$ cat config.mk
export PLATFORM = ihp-sg13g2
export DESIGN_NAME = shift_engine_n_flat
export DESIGN_NICKNAME = d
export VERILOG_FILES = /design/src/rtl/shift_engine_n_if.sv /design/src/rtl/shift_engine_n.sv /design/src/flat_wrapper.sv
export SDC_FILE = /design/constraint.sdc
export NUM_CORES = 1
export LEC_CHECK = 0
export ABC_AREA = 1
export BUFFER_PORTS_ARGS = -buffer_cell sg13g2_buf_2
export CAP_MARGIN = 10
export CORE_AREA = 17 17 163 166
export DETAILED_ROUTE_END_ITERATION = 10
export DIE_AREA = 0 0 180 183
export GPL_TIMING_DRIVEN = 0
export PLACE_DENSITY_LB_ADDON = 0.08
export REMOVE_ABC_BUFFERS = 1
export SYNTH_ARGS = -nofsm -noshare
export SYNTH_HDL_FRONTEND = slang
export SYNTH_SLANG_ARGS = --single-unit
$ cat constraint.sdc
create_clock -name clk -period 1.1 [get_ports clk]
set_input_delay 0.055 -clock clk [delete_from_list [all_inputs] [get_ports clk]]
set_output_delay 0.055 -clock clk [all_outputs]
set_load 0.03 [all_outputs]
$ cat src/rtl/shift_engine_n_if.sv
// Bus bundle for shift_engine_n: parallel load, start/busy/done handshake, serial chain and result.
// master = command issuer (datapath/testbench), slave = the shift engine.
interface shift_engine_n_if #(
    parameter int WIDTH = 32
);
    localparam int AW = $clog2(WIDTH) + 1;

    logic             load;
    logic [WIDTH-1:0] pdata;
    logic             start;
    logic [2:0]       mode;
    logic [AW-1:0]    amount;
    logic             abort;
    logic             SR;
    logic             SL;
    logic [WIDTH-1:0] Q;
    logic             SO;
    logic             busy;
    logic             done;

    modport master (
        output load, pdata, start, mode, amount, abort, SR, SL,
        input  Q, SO, busy, done
    );

    modport slave (
        input  load, pdata, start, mode, amount, abort, SR, SL,
        output Q, SO, busy, done
    );
endinterface

$ cat src/rtl/shift_engine_n.sv
// WIDTH-bit shift register with parallel load and a one-bit-per-clock shift sequencer.
// Define SHIFT_ENGINE_ROTATE_EN to make ROR/ROL legal; otherwise those codes are reserved.
module shift_engine_n #(
    parameter  int WIDTH = 32,
    localparam int AW    = $clog2(WIDTH) + 1
) (
    input logic             clk,
    input logic             clear,
    shift_engine_n_if.slave bus
);
    typedef enum logic [2:0] {
        M_LSR = 3'b000,
        M_LSL = 3'b001,
        M_ASR = 3'b010,
        M_ROR = 3'b011,
        M_ROL = 3'b100
    } mode_e;

    typedef enum logic {S_IDLE, S_RUN} state_e;

    state_e           r_state, w_state_nx;
    mode_e            r_mode,  w_mode_nx;
    logic [AW-1:0]    r_cnt,   w_cnt_nx;
    logic [WIDTH-1:0] r_q,     w_q_nx;
    logic             r_so,    w_so_nx;
    logic             r_done,  w_done_nx;

    function automatic logic mode_legal(input logic [2:0] m);
        logic ok;
        case (m)
            3'b000, 3'b001, 3'b010: ok = 1'b1;
`ifdef SHIFT_ENGINE_ROTATE_EN
            3'b011, 3'b100:         ok = 1'b1;
`endif
            default:                ok = 1'b0;
        endcase
        return ok;
    endfunction

    // NOTE: state registers use non-blocking assignments so every flop samples pre-edge values.
    always_ff @(posedge clk or negedge clear) begin
        if (!clear) begin
            r_state <= S_IDLE;
            r_mode  <= M_LSR;
            r_cnt   <= '0;
            r_q     <= '0;
            r_so    <= 1'b0;
            r_done  <= 1'b0;
        end else begin
            r_state <= w_state_nx;
            r_mode  <= w_mode_nx;
            r_cnt   <= w_cnt_nx;
            r_q     <= w_q_nx;
            r_so    <= w_so_nx;
            r_done  <= w_done_nx;
        end
    end

    // NOTE: every output of this block gets a default first, so no path can infer a latch.
    always_comb begin
        w_state_nx = r_state;
        w_mode_nx  = r_mode;
        w_cnt_nx   = r_cnt;
        w_q_nx     = r_q;
        w_so_nx    = r_so;
        w_done_nx  = 1'b0;

        unique case (r_state)
            S_IDLE: begin
                if (bus.load) begin
                    w_q_nx = bus.pdata;
                end else if (bus.start) begin
                    if (bus.amount != '0 && mode_legal(bus.mode)) begin
                        w_mode_nx  = mode_e'(bus.mode);
                        w_cnt_nx   = bus.amount;
                        w_state_nx = S_RUN;
                    end else begin
                        w_done_nx = 1'b1;
                    end
                end
            end
            S_RUN: begin
                if (bus.abort) begin
                    // Partial result stays in Q; an aborted sequence never signals done.
                    w_cnt_nx   = '0;
                    w_state_nx = S_IDLE;
                end else begin
                    case (r_mode)
                        M_LSR: begin
                            w_q_nx  = {bus.SR, r_q[WIDTH-1:1]};
                            w_so_nx = r_q[0];
                        end
                        M_LSL: begin
                            w_q_nx  = {r_q[WIDTH-2:0], bus.SL};
                            w_so_nx = r_q[WIDTH-1];
                        end
                        M_ASR: begin
                            w_q_nx  = {r_q[WIDTH-1], r_q[WIDTH-1:1]};
                            w_so_nx = r_q[0];
                        end
`ifdef SHIFT_ENGINE_ROTATE_EN
                        M_ROR: begin
                            w_q_nx  = {r_q[0], r_q[WIDTH-1:1]};
                            w_so_nx = r_q[0];
                        end
                        M_ROL: begin
                            w_q_nx  = {r_q[WIDTH-2:0], r_q[WIDTH-1]};
                            w_so_nx = r_q[WIDTH-1];
                        end
`endif
                        default: ;
                    endcase
                    w_cnt_nx = r_cnt - AW'(1);
                    if (r_cnt == AW'(1)) begin
                        w_state_nx = S_IDLE;
                        w_done_nx  = 1'b1;
                    end
                end
            end
            default: w_state_nx = S_IDLE;
        endcase
    end

    assign bus.Q    = r_q;
    assign bus.SO   = r_so;
    assign bus.busy = (r_state == S_RUN);
    assign bus.done = r_done;
endmodule

$ cat src/flat_wrapper.sv
// flat-port wrapper written by rule: the top's interface ports become plain ports
module shift_engine_n_flat 
#(
    parameter  int WIDTH = 32,
    localparam int AW    = $clog2(WIDTH) + 1
)
  (clk, clear, bus_load, bus_pdata, bus_start, bus_mode, bus_amount, bus_abort, bus_SR, bus_SL, bus_Q, bus_SO, bus_busy, bus_done);
  shift_engine_n_if #(.WIDTH(WIDTH)) bus_i ();
  input logic clk;
  input logic clear;
  input wire logic [$bits(bus_i.load)-1:0] bus_load;
  input wire logic [$bits(bus_i.pdata)-1:0] bus_pdata;
  input wire logic [$bits(bus_i.start)-1:0] bus_start;
  input wire logic [$bits(bus_i.mode)-1:0] bus_mode;
  input wire logic [$bits(bus_i.amount)-1:0] bus_amount;
  input wire logic [$bits(bus_i.abort)-1:0] bus_abort;
  input wire logic [$bits(bus_i.SR)-1:0] bus_SR;
  input wire logic [$bits(bus_i.SL)-1:0] bus_SL;
  output wire logic [$bits(bus_i.Q)-1:0] bus_Q;
  output wire logic [$bits(bus_i.SO)-1:0] bus_SO;
  output wire logic [$bits(bus_i.busy)-1:0] bus_busy;
  output wire logic [$bits(bus_i.done)-1:0] bus_done;
  assign bus_i.load = bus_load;
  assign bus_i.pdata = bus_pdata;
  assign bus_i.start = bus_start;
  assign bus_i.mode = bus_mode;
  assign bus_i.amount = bus_amount;
  assign bus_i.abort = bus_abort;
  assign bus_i.SR = bus_SR;
  assign bus_i.SL = bus_SL;
  assign bus_Q = bus_i.Q;
  assign bus_SO = bus_i.SO;
  assign bus_busy = bus_i.busy;
  assign bus_done = bus_i.done;
  shift_engine_n #(.WIDTH(WIDTH)) u_core (.clk(clk), .clear(clear), .bus(bus_i));
endmodule
$ cat ihp-sg13g2_excerpts/config.mk
# Some lines of ihp-sg13g2/config.mk
# The design's config.mk overrides what is set with ?=.
export DONT_USE_CELLS += \
sg13g2_lgcp_1 \
sg13g2_sighold \
sg13g2_slgcp_1 \
sg13g2_dfrbp_2
export IO_PLACER_V ?= Metal2
export IO_PLACER_H ?= Metal3
export CORE_MARGIN ?= 17.5
export PLACE_DENSITY ?= 0.65
export MIN_ROUTING_LAYER    ?= Metal2
export MAX_ROUTING_LAYER    ?= Metal5
$ cat ihp-sg13g2_excerpts/tech.lef
# Some lines of ihp-sg13g2/lef/sg13g2_tech.lef
LAYER Metal2
  TYPE ROUTING ;
  DIRECTION VERTICAL ;
  PITCH 0.48 ;
  WIDTH 0.20 ;
END Metal2
LAYER Metal3
  TYPE ROUTING ;
  DIRECTION HORIZONTAL ;
  PITCH 0.42 ;
  WIDTH 0.20 ;
END Metal3
LAYER Metal4
  TYPE ROUTING ;
  DIRECTION VERTICAL ;
  PITCH 0.48 ;
  WIDTH 0.20 ;
END Metal4
LAYER Metal5
  TYPE ROUTING ;
  DIRECTION HORIZONTAL ;
  PITCH 0.42 ;
  WIDTH 0.20 ;
END Metal5
# Some lines of ihp-sg13g2/lef/sg13g2_stdcell.lef
SITE CoreSite
  CLASS CORE ;
  SIZE 0.48 BY 3.78 ;
END CoreSite
$ cat ihp-sg13g2_excerpts/setRC.tcl
# Some lines of ihp-sg13g2/setRC.tcl
# Resistance in kohm and capacitance in pF, per um of wire. Final timing uses extracted values instead.
set_layer_rc -layer Metal2 -resistance 2.53519E-03 -capacitance 1.69121E-04
set_layer_rc -layer Metal3 -resistance 1.54329E-03 -capacitance 1.82832E-04
set_layer_rc -layer Metal4 -resistance 6.31424E-04 -capacitance 1.66454E-04
set_layer_rc -layer Metal5 -resistance 6.84051E-04 -capacitance 8.57431E-05
set_wire_rc -signal -resistance 2.07259E-03 -capacitance 1.73072E-04
set_wire_rc -clock -resistance 2.48603E-03 -capacitance 1.44812E-04
$ cat ihp-sg13g2_excerpts/cells.lib
/* Excerpt of the cell library that the flow read, with its values unchanged. Cells: for some kinds
   of gate, the type with the most instances after synthesis of run 1. It also covers part of the
   worst setup path after layout of run 1. Some of that path's arcs have their delay table, in full.
   Other cells, attributes and tables are omitted. */
/* ihp-sg13g2/lib/sg13g2_stdcell_typ_1p20V_25C.lib */
library (sg13g2_stdcell_typ_1p20V_25C) {
  delay_model : table_lookup;
  capacitive_load_unit (1,pf);
  leakage_power_unit : "1pW";
  time_unit : "1ns";
  voltage_unit : "1V";
  input_threshold_pct_fall : 50;
  input_threshold_pct_rise : 50;
  nom_temperature : 25;
  nom_voltage : 1.2;
  output_threshold_pct_fall : 50;
  output_threshold_pct_rise : 50;
  slew_lower_threshold_pct_fall : 20;
  slew_lower_threshold_pct_rise : 20;
  slew_upper_threshold_pct_fall : 80;
  slew_upper_threshold_pct_rise : 80;
  operating_conditions (sg13g2_stdcell_typ_1p20V_25C) {
    process : 1;
    temperature : 25;
    voltage : 1.2;
  }
  lu_table_template (TIMING_DELAY_7x7ds1) {
    variable_1 : input_net_transition;
    variable_2 : total_output_net_capacitance;
  }
  cell (sg13g2_a21oi_1) {
    area : 9.072;
    cell_leakage_power : 114.477;
    pin (Y) {
      direction : "output";
      function : "!((A1*A2)+B1)";
      max_capacitance : 0.3;
    }
    pin (A1) {
      direction : "input";
      capacitance : 0.00301392;
    }
    pin (A2) {
      direction : "input";
      capacitance : 0.00304949;
    }
    pin (B1) {
      direction : "input";
      capacitance : 0.00287829;
    }
  }
  cell (sg13g2_dfrbpq_1) {
    area : 48.9888;
    cell_leakage_power : 510.516;
    pin (Q) {
      direction : "output";
      function : "IQ";
      max_capacitance : 0.3;
    }
    pin (CLK) {
      direction : "input";
      capacitance : 0.00276968;
    }
    pin (D) {
      direction : "input";
      capacitance : 0.00141962;
    }
    pin (RESET_B) {
      direction : "input";
      capacitance : 0.00508666;
    }
    ff (IQ,IQN) {
      clear : "RESET_B'";
      clocked_on : "CLK";
      next_state : "D";
    }
  }
  cell (sg13g2_inv_1) {
    area : 5.4432;
    cell_leakage_power : 63.0032;
    pin (Y) {
      direction : "output";
      function : "!(A)";
      max_capacitance : 0.3;
    }
    pin (A) {
      direction : "input";
      capacitance : 0.00286745;
    }
  }
  cell (sg13g2_inv_4) {
    area : 10.8864;
    pin (Y) {
      direction : "output";
      function : "!(A)";
      max_capacitance : 1.2;
      timing () {
        related_pin : "A";
        timing_sense : negative_unate;
        timing_type : combinational;
        cell_fall (TIMING_DELAY_7x7ds1) {
          index_1 ("0.0186, 0.0966, 0.174, 0.3294, 0.6408, 1.263, 2.5074");
          index_2 ("0.001, 0.0936, 0.156, 0.2592, 0.432, 0.72, 1.2");
          values ( \
            "0.0162646, 0.0721143, 0.106943, 0.164463, 0.260761, 0.421334, 0.688736", \
            "0.0319803, 0.117677, 0.155566, 0.214491, 0.310953, 0.471342, 0.73874", \
            "0.0399339, 0.151627, 0.196367, 0.260684, 0.359729, 0.520436, 0.787565", \
            "0.0498548, 0.202455, 0.260076, 0.338028, 0.4494, 0.616963, 0.884761", \
            "0.0632911, 0.277363, 0.355427, 0.458509, 0.59727, 0.791468, 1.07765", \
            "0.0809626, 0.381209, 0.492814, 0.63427, 0.822692, 1.06998, 1.41155", \
            "0.10351, 0.516585, 0.67809, 0.883321, 1.14304, 1.48649, 1.93155" \
          );
        }
      }
    }
    pin (A) {
      direction : "input";
      capacitance : 0.0112211;
    }
  }
  cell (sg13g2_nand2_1) {
    area : 7.2576;
    cell_leakage_power : 81.2456;
    pin (Y) {
      direction : "output";
      function : "!(A*B)";
      max_capacitance : 0.3;
    }
    pin (A) {
      direction : "input";
      capacitance : 0.00288593;
    }
    pin (B) {
      direction : "input";
      capacitance : 0.00297812;
    }
  }
  cell (sg13g2_nor2_2) {
    area : 10.8864;
    pin (Y) {
      direction : "output";
      function : "!(A+B)";
      max_capacitance : 0.3;
      timing () {
        related_pin : "B";
        timing_sense : negative_unate;
        timing_type : combinational;
        cell_rise (TIMING_DELAY_7x7ds1) {
          index_1 ("0.0186, 0.0966, 0.174, 0.3294, 0.6408, 1.263, 2.5074");
          index_2 ("0.001, 0.0234, 0.039, 0.0648, 0.108, 0.18, 0.3");
          values ( \
            "0.0310609, 0.0993172, 0.144975, 0.219761, 0.344584, 0.552478, 0.899323", \
            "0.0515849, 0.133242, 0.179925, 0.255235, 0.380412, 0.588677, 0.935714", \
            "0.062146, 0.161613, 0.212425, 0.289809, 0.415365, 0.623506, 0.970105", \
            "0.0767924, 0.204997, 0.266687, 0.354271, 0.486423, 0.696637, 1.04305", \
            "0.0960221, 0.26652, 0.346924, 0.456857, 0.612191, 0.839146, 1.19266", \
            "0.121341, 0.34647, 0.454533, 0.599503, 0.797765, 1.07213, 1.46405", \
            "0.153764, 0.45101, 0.594452, 0.790402, 1.05603, 1.41106, 1.90204" \
          );
        }
      }
    }
    pin (A) {
      direction : "input";
      capacitance : 0.00580332;
    }
    pin (B) {
      direction : "input";
      capacitance : 0.00560432;
    }
  }
  cell (sg13g2_o21ai_1) {
    area : 9.072;
    cell_leakage_power : 126.64;
    pin (Y) {
      direction : "output";
      function : "!((A1+A2)*B1)";
      max_capacitance : 0.3;
      timing () {
        related_pin : "A1";
        timing_sense : negative_unate;
        timing_type : combinational;
        cell_rise (TIMING_DELAY_7x7ds1) {
          index_1 ("0.0186, 0.0966, 0.174, 0.3294, 0.6408, 1.263, 2.5074");
          index_2 ("0.001, 0.0234, 0.039, 0.0648, 0.108, 0.18, 0.3");
          values ( \
            "0.0668415, 0.223627, 0.330984, 0.508018, 0.804765, 1.29807, 2.12143", \
            "0.0953483, 0.256032, 0.363672, 0.540956, 0.837477, 1.33134, 2.15476", \
            "0.113884, 0.283765, 0.391799, 0.569293, 0.86581, 1.36012, 2.18272", \
            "0.14018, 0.334521, 0.447091, 0.626565, 0.923634, 1.41808, 2.24234", \
            "0.177062, 0.419033, 0.545726, 0.737104, 1.04045, 1.5361, 2.35958", \
            "0.230108, 0.545586, 0.69841, 0.92049, 1.25197, 1.76604, 2.59242", \
            "0.311662, 0.729801, 0.929623, 1.20332, 1.59581, 2.17108, 3.04503" \
          );
        }
      }
    }
    pin (A1) {
      direction : "input";
      capacitance : 0.00337155;
    }
    pin (A2) {
      direction : "input";
      capacitance : 0.0033406;
    }
    pin (B1) {
      direction : "input";
      capacitance : 0.00320963;
    }
  }
}
# [Yosys cells after proc, flatten, opt, wreduce, memory -nomap -nowiden]
# Cells that the tools add are included.
[classes] n_addsub=1 multipliers=0 div_mod_pow=0 order_cmp=0 n_eq_ne=13 shift=0 mux=26 bitwise_logic=3 reduce_logical=12
[op_table] operator="$pmux 32 s3" count=1
[op_table] operator="$mux 32" count=2
[op_table] operator="$pmux 32 s2" count=1
[op_table] operator="$mux 6" count=4
[op_table] operator="$mux 1" count=14
[op_table] operator="$pmux 6 s2" count=1
[op_table] operator="$ne 2x2->1 const B" count=5
[op_table] operator="$reduce_and 3->1" count=3
[op_table] operator="$reduce_and 4->1" count=2
[op_table] operator="$eq 3x1->1 const B" count=2
[op_table] operator="$eq 3x2->1 const B" count=2
[op_table] operator="$eq 6x1->1 const B" count=1
[op_table] operator="$logic_not 3->1" count=2
[op_table] operator="$pmux 1 s2" count=3
[op_table] operator="$reduce_bool 6->1" count=1
[op_table] operator="$sub 6x1->6 const B" count=1
[op_table] operator="$ne 4x4->1 const B" count=1
[op_table] operator="$ne 3x3->1 const B" count=1
[op_table] operator="$not 1->1" count=3
[op_table] operator="$reduce_or 3->1" count=1
[op_table] operator="$ne 2x1->1 const B" count=1
[op_table] operator="$reduce_bool 2->1" count=1
[op_table] operator="$reduce_or 2->1" count=1
[op_table] operator="$logic_and 1x1->1" count=1
[word_totals] reg_bits=44 latch_bits=0 mem_bits_rw=0 romBits=0 inputBits=48 output_inout_bits=35 wordCells=62 memories=0

# [Depth between registers and ports, before layout]
# Gate-level depths: netlist of run 1.
[logic_depth] ltp_word=11 ltp_mapped=9 depth_no_buf=8

# [Worst setup path after synthesis of run 1]
# No wires, ideal clock.
[synth_path] kind="register to register" from="register u_core.r_state, in the netlist u_core.bus.busy" to="register u_core.r_q[17], in the netlist u_core.bus.Q[17]" setup_ps=127 t_arrival_ps=977 required_time_ps=973 setup_slack_ps=-4 path_stages_with_launch=9 n_path_buf=2 synth_period_minus_slack_ps=1104 path_cell_list="dfrbpq_1 > inv_4 > nor2_2 > a22oi_1 > o21ai_1 > buf_8 > buf_16 > nand2_2 > o21ai_1"
[synth_between] elab_chain_cells=3 elab_cells_between_ends=6 classes_between="eq/ne (3); mux (1); bitwise (1); reduce/logical (1)"
[synth_lines] item="start: declaration" line_no="shift_engine_n.sv:21" source="state_e r_state, w_state_nx;"
[synth_lines] item="start signal: assignment" line_no="shift_engine_n.sv:50" source="r_state <= w_state_nx;"
[synth_lines] item="$not 1->1"
[synth_lines] item="$ne 2x2->1 (no line)"
[synth_lines] item="$reduce_and 3->1 (no line)"
[synth_lines] item="end signal: assignment" line_no="shift_engine_n.sv:53" source="r_q <= w_q_nx;"
[synth_lines] item="end: declaration" line_no="shift_engine_n.sv:24" source="logic [WIDTH-1:0] r_q, w_q_nx;"
# Parallel ways exist; a longest one is shown, timed or not.
# A chain may end at the register's enable or synchronous reset.

# [Worst setup path after layout of run 1]
# Ends and elaborated chain as after synthesis.

# [Use of the excerpt's cells after synthesis of run 1]
[synth_cells_by_type] cell="nand2_1" count=153 area_um2=1110.4
[synth_cells_by_type] cell="dfrbpq_1" count=44 area_um2=2155.5
[synth_cells_by_type] cell="inv_1" count=43 area_um2=234.1
[synth_cells_by_type] cell="o21ai_1" count=39 area_um2=353.8
[synth_cells_by_type] cell="a21oi_1" count=35 area_um2=317.5
[synth_cells_by_type] cell="nor2_2" count=2 area_um2=21.8
[synth_cells_by_type] cell="inv_4" count=1 area_um2=10.9
[synth_cells_by_type] cell="types not in the excerpt (17)" count=91 area_um2=1041.4
[synth_cells_by_type] cell="total" count=408 area_um2=5245.3

# [Worst setup path after layout of run 1, arc by arc]
# Loads are pin plus wire capacitance. Wire resistance can move a delay away from a plain table lookup.
[layout_path_start] kind="register to register" launch_clock_arrival_ns=0.1768
[layout_path_arcs] cell="dfrbpq_2" arc="CLK->Q" edges="rise->rise" input_wire_delay_ns=0.0000 input_transition_ns=0.0311 load_pF=0.0169 arc_delay_ns=0.1982
[layout_path_arcs] cell="inv_4" arc="A->Y" edges="rise->fall" input_wire_delay_ns=0.0003 input_transition_ns=0.0470 load_pF=0.0116 arc_delay_ns=0.0296
[layout_path_arcs] cell="buf_8" arc="A->X" edges="fall->fall" input_wire_delay_ns=0.0000 input_transition_ns=0.0194 load_pF=0.0259 arc_delay_ns=0.0720
[layout_path_arcs] cell="buf_16" arc="A->X" edges="fall->fall" input_wire_delay_ns=0.0005 input_transition_ns=0.0247 load_pF=0.0124 arc_delay_ns=0.0680
[layout_path_arcs] cell="nor2_2" arc="B->Y" edges="fall->rise" input_wire_delay_ns=0.0002 input_transition_ns=0.0186 load_pF=0.0156 arc_delay_ns=0.0756
[layout_path_arcs] cell="buf_8" arc="A->X" edges="rise->rise" input_wire_delay_ns=0.0001 input_transition_ns=0.0791 load_pF=0.0344 arc_delay_ns=0.0981
[layout_path_arcs] cell="inv_4" arc="A->Y" edges="rise->fall" input_wire_delay_ns=0.0009 input_transition_ns=0.0321 load_pF=0.0171 arc_delay_ns=0.0295
[layout_path_arcs] cell="o21ai_1" arc="A1->Y" edges="fall->rise" input_wire_delay_ns=0.0002 input_transition_ns=0.0208 load_pF=0.0095 arc_delay_ns=0.1272
[layout_path_arcs] cell="buf_2" arc="A->X" edges="rise->rise" input_wire_delay_ns=0.0001 input_transition_ns=0.1278 load_pF=0.0307 arc_delay_ns=0.1492
[layout_path_arcs] cell="buf_8" arc="A->X" edges="rise->rise" input_wire_delay_ns=0.0009 input_transition_ns=0.0739 load_pF=0.0697 arc_delay_ns=0.1092
[layout_path_arcs] cell="buf_16" arc="A->X" edges="rise->rise" input_wire_delay_ns=0.0013 input_transition_ns=0.0480 load_pF=0.0549 arc_delay_ns=0.0807
[layout_path_arcs] cell="nand2_2" arc="B->Y" edges="rise->fall" input_wire_delay_ns=0.0005 input_transition_ns=0.0281 load_pF=0.0038 arc_delay_ns=0.0427
[layout_path_arcs] cell="o21ai_1" arc="B1->Y" edges="fall->rise" input_wire_delay_ns=0.0000 input_transition_ns=0.0296 load_pF=0.0031 arc_delay_ns=0.0370
[layout_capture] t_arrival_ns=1.2989 required_time_ns=1.1502 setup_slack_ns=-0.1486

==> flow_metrics.py, run 1 <==
metrics = {
    "grt": {
        "grt_usage": 0.0574,
        "grt_max_degree": 9,
        "grt_pass1_wl_um": 21100,
        "grt_pass1_vias": 3081,
        "grt_remaining_overflow": 0,
        "antenna_found_initial": 0,
    },
    "logic_synthesis": {
        "synth_comb_area_leader": "simple AND/OR/NAND/NOR gates",
        "synth_xor_area_frac": 0,
        "synth_area_leader_cell": "dfrbpq_1",
        "ys_seq_elements": 44,
        "netlist_area_um2": 5250,
        "synth_compound_area_frac": 0.139,
        "synthesis.instances": 408,
        "ys_warn_count": 1,
        "synth_cell_types": 24,
        "synthTopCellsByArea": "dfrbpq_1 (41%), nand2_1 (21%), o21ai_1 (6.7%)",
        "ys_seq_area_frac": 0.411,
        "yosys-mux-area-fraction": 0.00346,
        "syn_area_per_cell_um2": 12.9,
        "synth-simple-area-share": 0.332,
        "synth_top_area_frac": 0.411,
    },
    "layout": {
        "area_delta_synth_final_pct": 32.5,
        "finish.instance_area_um2": 6950,
        "antenna_cells": 0,
        "final_common_cell": "nand2_1",
        "final_net_count": 590,
        "drive_gt1_frac": 0.300,
        "instances_no_fill": 544,
        "final_cell_mix": "nand2_1 (149), buf_2 (87), inv_1 (47)",
    },
    "floorplan": {
        "io_pins": 83,
        "start_util": 0.251,
        "core_region_area_um2": 20900,
        "tap_cells": 0,
        "die_w_um": 180,
        "die_h_um": 183,
        "row_count": 38,
        "dieArea_um2": 32900,
    },
    "detailed_routing": {
        "routedWlPerCell_um": 24.9,
        "antenna_left": 0,
        "drc_errors": 0,
        "drt-vias-per-instance": 5.18,
        "drt_first_iter_violations": 78,
        "via_count": 2818,
        "drt_wl_total_um": 13500,
        "dr.pass1.iters": 4,
    },
    "timing": {
        "tightest_slew_ps": 456,
        "fmax_mhz": 801,
        "period_share": 1.14,
        "rsz0062_at_grt": "yes",
        "slew_violations": 0,
        "finalSetupViolCount": 31,
        "fin_setup_tns_ps": -3660,
        "relSlewSlack": 0.818,
        "fin_crit_ps": 1250,
        "finalHoldViolCount": 0,
        "skew_ps": 3.10,
        "finalWorstSetupSlack_ps": -149,
        "drv_fanout": 0,
    },
    "placement": {
        "dp_hpwl_um": 10500,
        "place.gp.congestion": 0.498,
        "port_buffers": 82,
        "placed_area_um2": 5960,
        "dp.cells": 511,
        "place_ws_ps": -1190,
    },
    "status": {
        "violations": "setup timing",
        "outcome": "finished with violations",
    },
    "worst_setup_path": {
        "required_ps": 1150,
        "worst-setup-path-type": "reg -> reg",
        "path_max_fanout": 8,
        "crit_arrival_ps": 1300,
        "start_kind": "flop",
        "end_kind": "flop",
    },
    "flow_run": {
        "maxCapViolCount": 0,
    },
    "hold_path": {
        "min_path_type": "in -> reg",
    },
    "cts": {
        "ctsRootBufferMaster": "buf_8",
        "cts_tree": "done",
        "cts.htree.levels": 3,
        "cts_max_path_buffers": 2,
        "cts_buffers": 9,
        "holdBufCountCts": 0,
        "worstSkewPairLatency_ps": 180,
        "cts_sinks": 44,
        "path_clk_slew_ps": 30,
    },
    "power_and_ir_drop": {
        "powerDensity_nw_per_um2": 788,
        "power_leakage_nw": 904,
        "ir_drop_uv": 9440,
    },
}
## metrics by stage
step                      utilization  hold slack, ps  total power [mW]
after floorplan                     -             152              3.60
after global placement          0.271             261              4.14
after detailed placement        0.285             249              4.14
after CTS                       0.328            60.2              5.49
after global routing            0.333            65.4              5.79
final                           0.333            78.7              5.48
## state kept, by name (all words and copies together), names as in the netlist
signal,count
u_core.r_cnt,6
u_core.bus.busy,1
u_core.bus.done,1
u_core.bus.SO,1
u_core.r_mode,3
u_core.bus.Q,32
## routing by layer
layer,up-vias,routed length [um],global-route usage,part of all wire
Metal2,1213,7210,0.140,0.53
Metal1,1591,-,-,-
Metal3,14,6290,0.0952,0.46
Metal5,-,0,0,0
Metal4,0,50,0,0.0037
## synthesized netlist by cell type, drive strengths merged
cell / number
nand2: 184
inv: 46
dfrbpq: 44
o21ai: 39
a21oi: 36
buf: 21
nand3: 11
nor2: 11
nand2b: 4
a22oi: 3
nand4: 3
nor3: 2
a21o: 1
and3: 1
mux2: 1
nor2b: 1
## where the power goes
group          internal, mW  total [mW]  switching (mW)
combinational         0.706        1.68           0.975
sequential             2.59        2.71           0.121
clock                 0.613        1.09           0.476
total                  3.91        5.48            1.57
## critical path, stage by stage, from the launching register on
cell and delay, ps:
dfrbpq_2 200, inv_4 30, buf_8 70, buf_16 70
nor2_2 80, buf_8 100, inv_4 30, o21ai_1 130
buf_2 150, buf_8 110, buf_16 80, nand2_2 40
o21ai_1 40
## area by class of cell
type | instances | area (um2)
Multi-Input combinational cell | 297 | 2510
Fill cell | 1461 | 13900
Timing Repair Buffer | 144 | 1780
Sequential cell | 44 | 2160
Clock inverter | 4 | 21.8
Inverter | 46 | 267
Clock buffer | 9 | 212
## what timing repair did
action,CTS,global route
pin swaps,28,3
resized for setup,74,16
endpoints found under the setup margin,44,40
setup buffers,28,5
## cells by family after synthesis
kind of cell	count (synthesis)
AOI/OAI and AO/OA	79
buffers and inverters	67
DFF	44
and+or+nand+nor	217
muxes	1
## worst paths after layout
check	from	to	slack, ps	cells past startpoint
worst max-delay path	u_core.bus.busy	u_core.bus.Q[17]	-150	12
worst min-delay path	bus_mode[1]	u_core.r_mode[1]	80	3
worst max register to register	u_core.bus.busy	u_core.bus.Q[17]	-150	12
worst min register to register	u_core.bus.SO	u_core.bus.SO	290	2
max in group asynchronous	clear	u_core.bus.Q[2]	410	3
min in group asynchronous	clear	u_core.bus.Q[24]	280	2
Power figures use the tool's default switching activity.
==> run 2: changes to the inputs <==
CORE_AREA = 17 17 130 133   (was 17 17 163 166)
CTS_CLUSTER_DIAMETER = 80   (was not set)
DIE_AREA = 0 0 147 150   (was 0 0 180 183)
RECOVER_POWER = 50   (was not set)
==> run 2 against run 1 <==
Compared with the run above:
- the run still ends with setup timing unresolved
- design area down 0.47%
- sequential power about the same
- clock power down 36%
- global-route usage up 1.9 points
- combinational power about the same
- die area down 33%
- cell count up 0.37%
- critical path depth down 1
- worst hold slack worse by 47 ps
- via count up 2.0%
- register-to-register slack better by 120 ps
- worst setup slack better by 120 ps
- critical endpoint is now u_core.bus.Q[0]
- largest cell class unchanged
- largest power group unchanged
==> flow_metrics.py, run 2 (synthesized netlist as in run 1, its figures left out) <==
metrics = {
    "floorplan": {
        "tap_cells": 0,
        "core_region_area_um2": 12700,
        "dieArea_um2": 22100,
        "io_pins": 83,
        "die_h_um": 150,
        "row_count": 30,
        "start_util": 0.412,
        "die_w_um": 147,
    },
    "timing": {
        "finalSetupViolCount": 31,
        "fin_crit_ps": 1120,
        "tightest_slew_ps": 447,
        "fin_setup_tns_ps": -391,
        "skew_ps": 6.62,
        "fmax_mhz": 890,
        "relSlewSlack": 0.822,
        "period_share": 1.02,
        "slew_violations": 0,
        "finalWorstSetupSlack_ps": -24.1,
        "drv_fanout": 0,
        "finalHoldViolCount": 0,
        "rsz0062_at_grt": "yes",
    },
    "cts": {
        "cts.htree.levels": 3,
        "ctsRootBufferMaster": "buf_4",
        "cts_max_path_buffers": 2,
        "path_clk_slew_ps": 50,
        "worstSkewPairLatency_ps": 230,
        "cts_sinks": 44,
        "cts_tree": "done",
        "cts_buffers": 9,
    },
    "grt": {
        "grt_usage": 0.0766,
        "antenna_found_initial": 0,
        "gr-usage-metal2": 0.197,
        "grt_pass1_vias": 3064,
        "gr-usage-metal3": 0.119,
        "grt_max_degree": 9,
        "grt-busiest-layer": "Metal2",
        "metal4_usage": 0.000643,
        "grt_pass1_wl_um": 19100,
        "grt_remaining_overflow": 0,
    },
    "placement": {
        "place.gp.congestion": 0.523,
        "dp.cells": 512,
        "port_buffers": 82,
        "dp_hpwl_um": 8970,
        "placed_area_um2": 5960,
    },
    "power_and_ir_drop": {
        "powerDensity_nw_per_um2": 735,
        "power_leakage_nw": 403,
        "ir_drop_uv": 15200,
    },
    "worst_setup_path": {
        "critPathLaunch": "u_core.bus.busy",
        "start_kind": "flop",
        "path_max_fanout": 8,
        "reg2reg_from": "u_core.bus.busy",
        "end_kind": "flop",
        "cp_cell_sequence": "inv_4 -> buf_8 -> nor2_2 -> buf_8 -> a22oi_1 -> o21ai_1 -> buf_8 -> buf_16 -> buf_16 -> nand2_2 -> o21ai_1",
        "r2r_slack_ps": -20,
        "slowest_delay_ps": 210,
        "crit_path_top_delay_cell": "dfrbpq_2",
        "cp.buffers_inverters": 6,
        "cpMostUsedCell": "buf_8",
        "worst-setup-path-type": "reg -> reg",
        "required_ps": 1200,
        "cp_top_family": "buffers and inverters",
        "crit_arrival_ps": 1230,
    },
    "status": {
        "outcome": "finished with violations",
        "violations": "setup timing",
    },
    "detailed_routing": {
        "routedWlPerCell_um": 21.8,
        "drt_first_iter_violations": 168,
        "dr.pass1.iters": 4,
        "drt_wl_total_um": 11900,
        "antenna_left": 0,
        "drt-vias-per-instance": 5.26,
        "via_count": 2874,
        "drc_errors": 0,
    },
    "layout": {
        "instances_no_fill": 546,
        "multi_input_area_um2": 2500,
        "drive_gt1_frac": 0.288,
        "fill_cells": 778,
        "final_cell_mix": "nand2_1 (150), buf_2 (79), inv_1 (47)",
        "regArea_um2": 2160,
        "area_delta_synth_final_pct": 31.9,
        "postLayoutCoreUtil": 0.543,
        "final_net_count": 592,
        "finish.instance_area_um2": 6920,
        "final_common_cell": "nand2_1",
        "antenna_cells": 0,
        "largest_reg_flops": 32,
    },
    "flow_run": {
        "maxCapViolCount": 0,
    },
    "hold_path": {
        "min_path_type": "in -> reg",
        "hp-start": "bus_mode[1]",
    },
}
run 2: cell types whose count changed in the layout (fill, tap and decap cells not counted), sizes merged:
cell  delta
buf      +2
run 2: power breakdown:
part           internal (mW)  total, mW  switching (mW)
Clock                  0.312      0.698           0.385
Combinational          0.721       1.69           0.965
Sequential              2.58       2.70           0.120
Total                   3.61       5.08            1.47
run 2: area by class of cell:
cell class	count	share of cell area
timing repair buffer	146	0.265
clock inverter	4	0.00315
sequential	44	0.312
multi-input combinational	297	0.362
inverter	46	0.0386
clock buffer	9	0.0189
run 2: per-layer routing:
metal,vias to the layer above,wire length [um]
Metal4,4,234
Metal2,1216,6520
Metal1,1596,-
Metal5,-,15
Metal3,58,5140
run 2: per-stage QoR:
step                hold WS, ps  power [mW]  setup slack (ps)
floorplan                   152        3.60             -2260
global placement            260        4.08             -3150
detailed placement          254        4.10              -868
CTS                        20.5        5.08             -21.4
global route               12.8        5.38              -104
finish                     31.6        5.08             -24.1
run 2: worst paths after layout:
path,endpoint,cells after the start
max,u_core.bus.Q[0],11
max reg2reg,u_core.bus.Q[0],11
min reg2reg,u_core.r_mode[2],1
max in group asynchronous,u_core.bus.Q[27],3
min,u_core.r_mode[1],3
min in group asynchronous,u_core.bus.Q[4],2
run 2: timing repair:
action	in CTS	in global routing
resized for setup	78	8
hold buffers	0	0
setup buffers	24	4
pin swaps	26	3
endpoints found under the setup margin	44	38
run 2: worst reg2reg max path, delay by kind of cell (launching register included):
family / cells / stage delay [ps]
AOI/OAI and AO/OA: 3 / 190
and+or+nand+nor: 2 / 110
buffers and inverters: 6 / 470
DFF: 1 / 210
==> run 3: changes to the inputs <==
clock period = 1.4 ns   (was 1.1 ns; I/O delays follow)
==> run 3 against run 2 <==
Compared with the run above:
- the run now ends clean
- sequential share of layout area is 2.9 points higher
- global-route usage fell by 0.33 points
- clock power shrank 21%
- first-iteration DRC count shrank 17%
- die area did not move
- register-to-register slack better by 120 ps
- non-clock buffer count shrank 16
- worst setup slack better by 120 ps
- power fell by 25%
- clock-buffer cell count did not move
- critical path type unchanged
- highest routed layer is now Metal4
==> flow_metrics.py, run 3 (synthesized netlist as in run 1, its figures left out) <==
metrics = {
    "status": {
        "outcome": "finished clean",
    },
    "layout": {
        "antenna_cells": 0,
        "instances_no_fill": 530,
        "drive_gt1_frac": 0.251,
        "final_cell_mix": "nand2_1 (153), buf_2 (71), inv_1 (47)",
        "final_common_cell": "nand2_1",
        "final_net_count": 576,
        "largest_reg_flops": 32,
        "area_delta_synth_final_pct": 20.6,
        "fill_cells": 831,
    },
    "detailed_routing": {
        "via_count": 2785,
        "drt-vias-per-instance": 5.25,
        "dr.pass1.iters": 4,
        "antenna_left": 0,
        "drt_wl_total_um": 11500,
        "routedWlPerCell_um": 21.7,
        "drt_first_iter_violations": 140,
        "drc_errors": 0,
    },
    "cts": {
        "cts_max_path_buffers": 2,
        "path_clk_slew_ps": 50,
        "worstSkewPairLatency_ps": 230,
        "cts_sinks": 44,
        "cts_buffers": 9,
        "holdBufCountCts": 0,
        "cts.htree.levels": 3,
        "cts_tree": "done",
        "ctsRootBufferMaster": "buf_4",
    },
    "timing": {
        "tightest_slew_ps": 439,
        "drv_fanout": 0,
        "period_share": 0.930,
        "rsz0062_at_grt": "no",
        "slew_violations": 0,
        "finalHoldViolCount": 0,
        "fmax_mhz": 768,
        "fin_setup_tns_ps": 0,
        "fin_crit_ps": 1300,
        "skew_ps": 6.44,
        "finalSetupViolCount": 0,
        "finalWorstSetupSlack_ps": 97.5,
        "relSlewSlack": 0.825,
    },
    "floorplan": {
        "row_count": 30,
        "dieArea_um2": 22100,
        "core_region_area_um2": 12700,
        "io_pins": 83,
        "die_h_um": 150,
        "tap_cells": 0,
        "die_w_um": 147,
        "start_util": 0.412,
    },
    "power_and_ir_drop": {
        "p_total_mw": 3.79,
        "powerDensity_nw_per_um2": 600,
        "ir_drop_uv": 6060,
        "power_leakage_nw": 421,
    },
    "worst_setup_path": {
        "slowest_delay_ps": 210,
        "cp_top_family": "buffers and inverters",
        "r2r_slack_ps": 100,
        "start_kind": "flop",
        "end_kind": "flop",
        "crit_arrival_ps": 1410,
        "cp_cell_sequence": "inv_4 -> buf_2 -> buf_8 -> nor2_2 -> buf_8 -> inv_2 -> o21ai_1 -> buf_4 -> buf_8 -> buf_4 -> nand2_2 -> o21ai_1",
        "required_ps": 1510,
        "crit_path_top_delay_cell": "dfrbpq_2",
        "cpMostUsedCell": "buf_8",
        "path_max_fanout": 8,
        "cp.buffers_inverters": 8,
        "worst-setup-path-type": "reg -> reg",
    },
    "grt": {
        "grt_usage": 0.0733,
        "grt_pass1_wl_um": 18300,
        "grt_max_degree": 9,
        "grt_pass1_vias": 2966,
        "grt_remaining_overflow": 0,
        "antenna_found_initial": 0,
    },
    "placement": {
        "dp_hpwl_um": 8970,
        "dp.cells": 512,
        "port_buffers": 82,
        "place_ws_ps": -568,
        "place.gp.congestion": 0.523,
    },
    "flow_run": {
        "maxCapViolCount": 0,
    },
    "hold_path": {
        "min_path_type": "in -> reg",
    },
}
run 3: stage by stage:
stage / area, um2 / util / hold slack, ps
final: 6330 / 0.497 / 45.9
after floorplan: 4910 / - / 167
after global placement: 5650 / 0.444 / 275
after detailed placement: 5960 / 0.468 / 269
after CTS: 6290 / 0.494 / 35.5
after global routing: 6330 / 0.497 / 27.8
run 3: cell type report:
cell class / instances / area (um2) / share of cell area
multi-input combinational: 297 / 2490 / 0.394
sequential: 44 / 2160 / 0.341
timing repair buffer: 130 / 1260 / 0.200
inverter: 46 / 259 / 0.0410
clock buffer: 9 / 131 / 0.0207
clock inverter: 4 / 21.8 / 0.00344
run 3: tightest hold or removal path: stages:
cell and delay (ps):
buf_2 60, nor2_1 40, a21oi_1 40
run 3: layer usage:
| metal | GRT usage | up-vias | wire length (um) |
|---|---|---|---|
| Metal1 | - | 1560 | - |
| Metal2 | 0.185 | 1188 | 6240 |
| Metal3 | 0.117 | 37 | 5100 |
| Metal4 | 0.000428 | 0 | 135 |
| Metal5 | 0 | - | 0 |
run 3: worst paths after layout:
path                            startpoint                to  cells past startpoint
max reg2reg                u_core.bus.busy   u_core.bus.Q[6]                     12
min reg2reg                  u_core.bus.SO     u_core.bus.SO                      2
min in group asynchronous            clear   u_core.bus.Q[4]                      2
min                            bus_mode[1]  u_core.r_mode[1]                      3
max                        u_core.bus.busy   u_core.bus.Q[6]                     12
max in group asynchronous            clear  u_core.bus.Q[27]                      3
run 3: what timing repair did:
item / 4_1_cts / 5_1_grt
endpoints found under the setup margin: 36 / 29
hold endpoints to repair: 0 / 0
gates resized for setup: 40 / 7
setup buffers: 3 / 3
pin swaps: 1 / 1
run 3: power by group:
part	switching, mW	internal [mW]	total (mW)
clock	0.302	0.245	0.548
sequential	0.0928	2.03	2.12
combinational	0.723	0.405	1.13
total	1.12	2.68	3.79
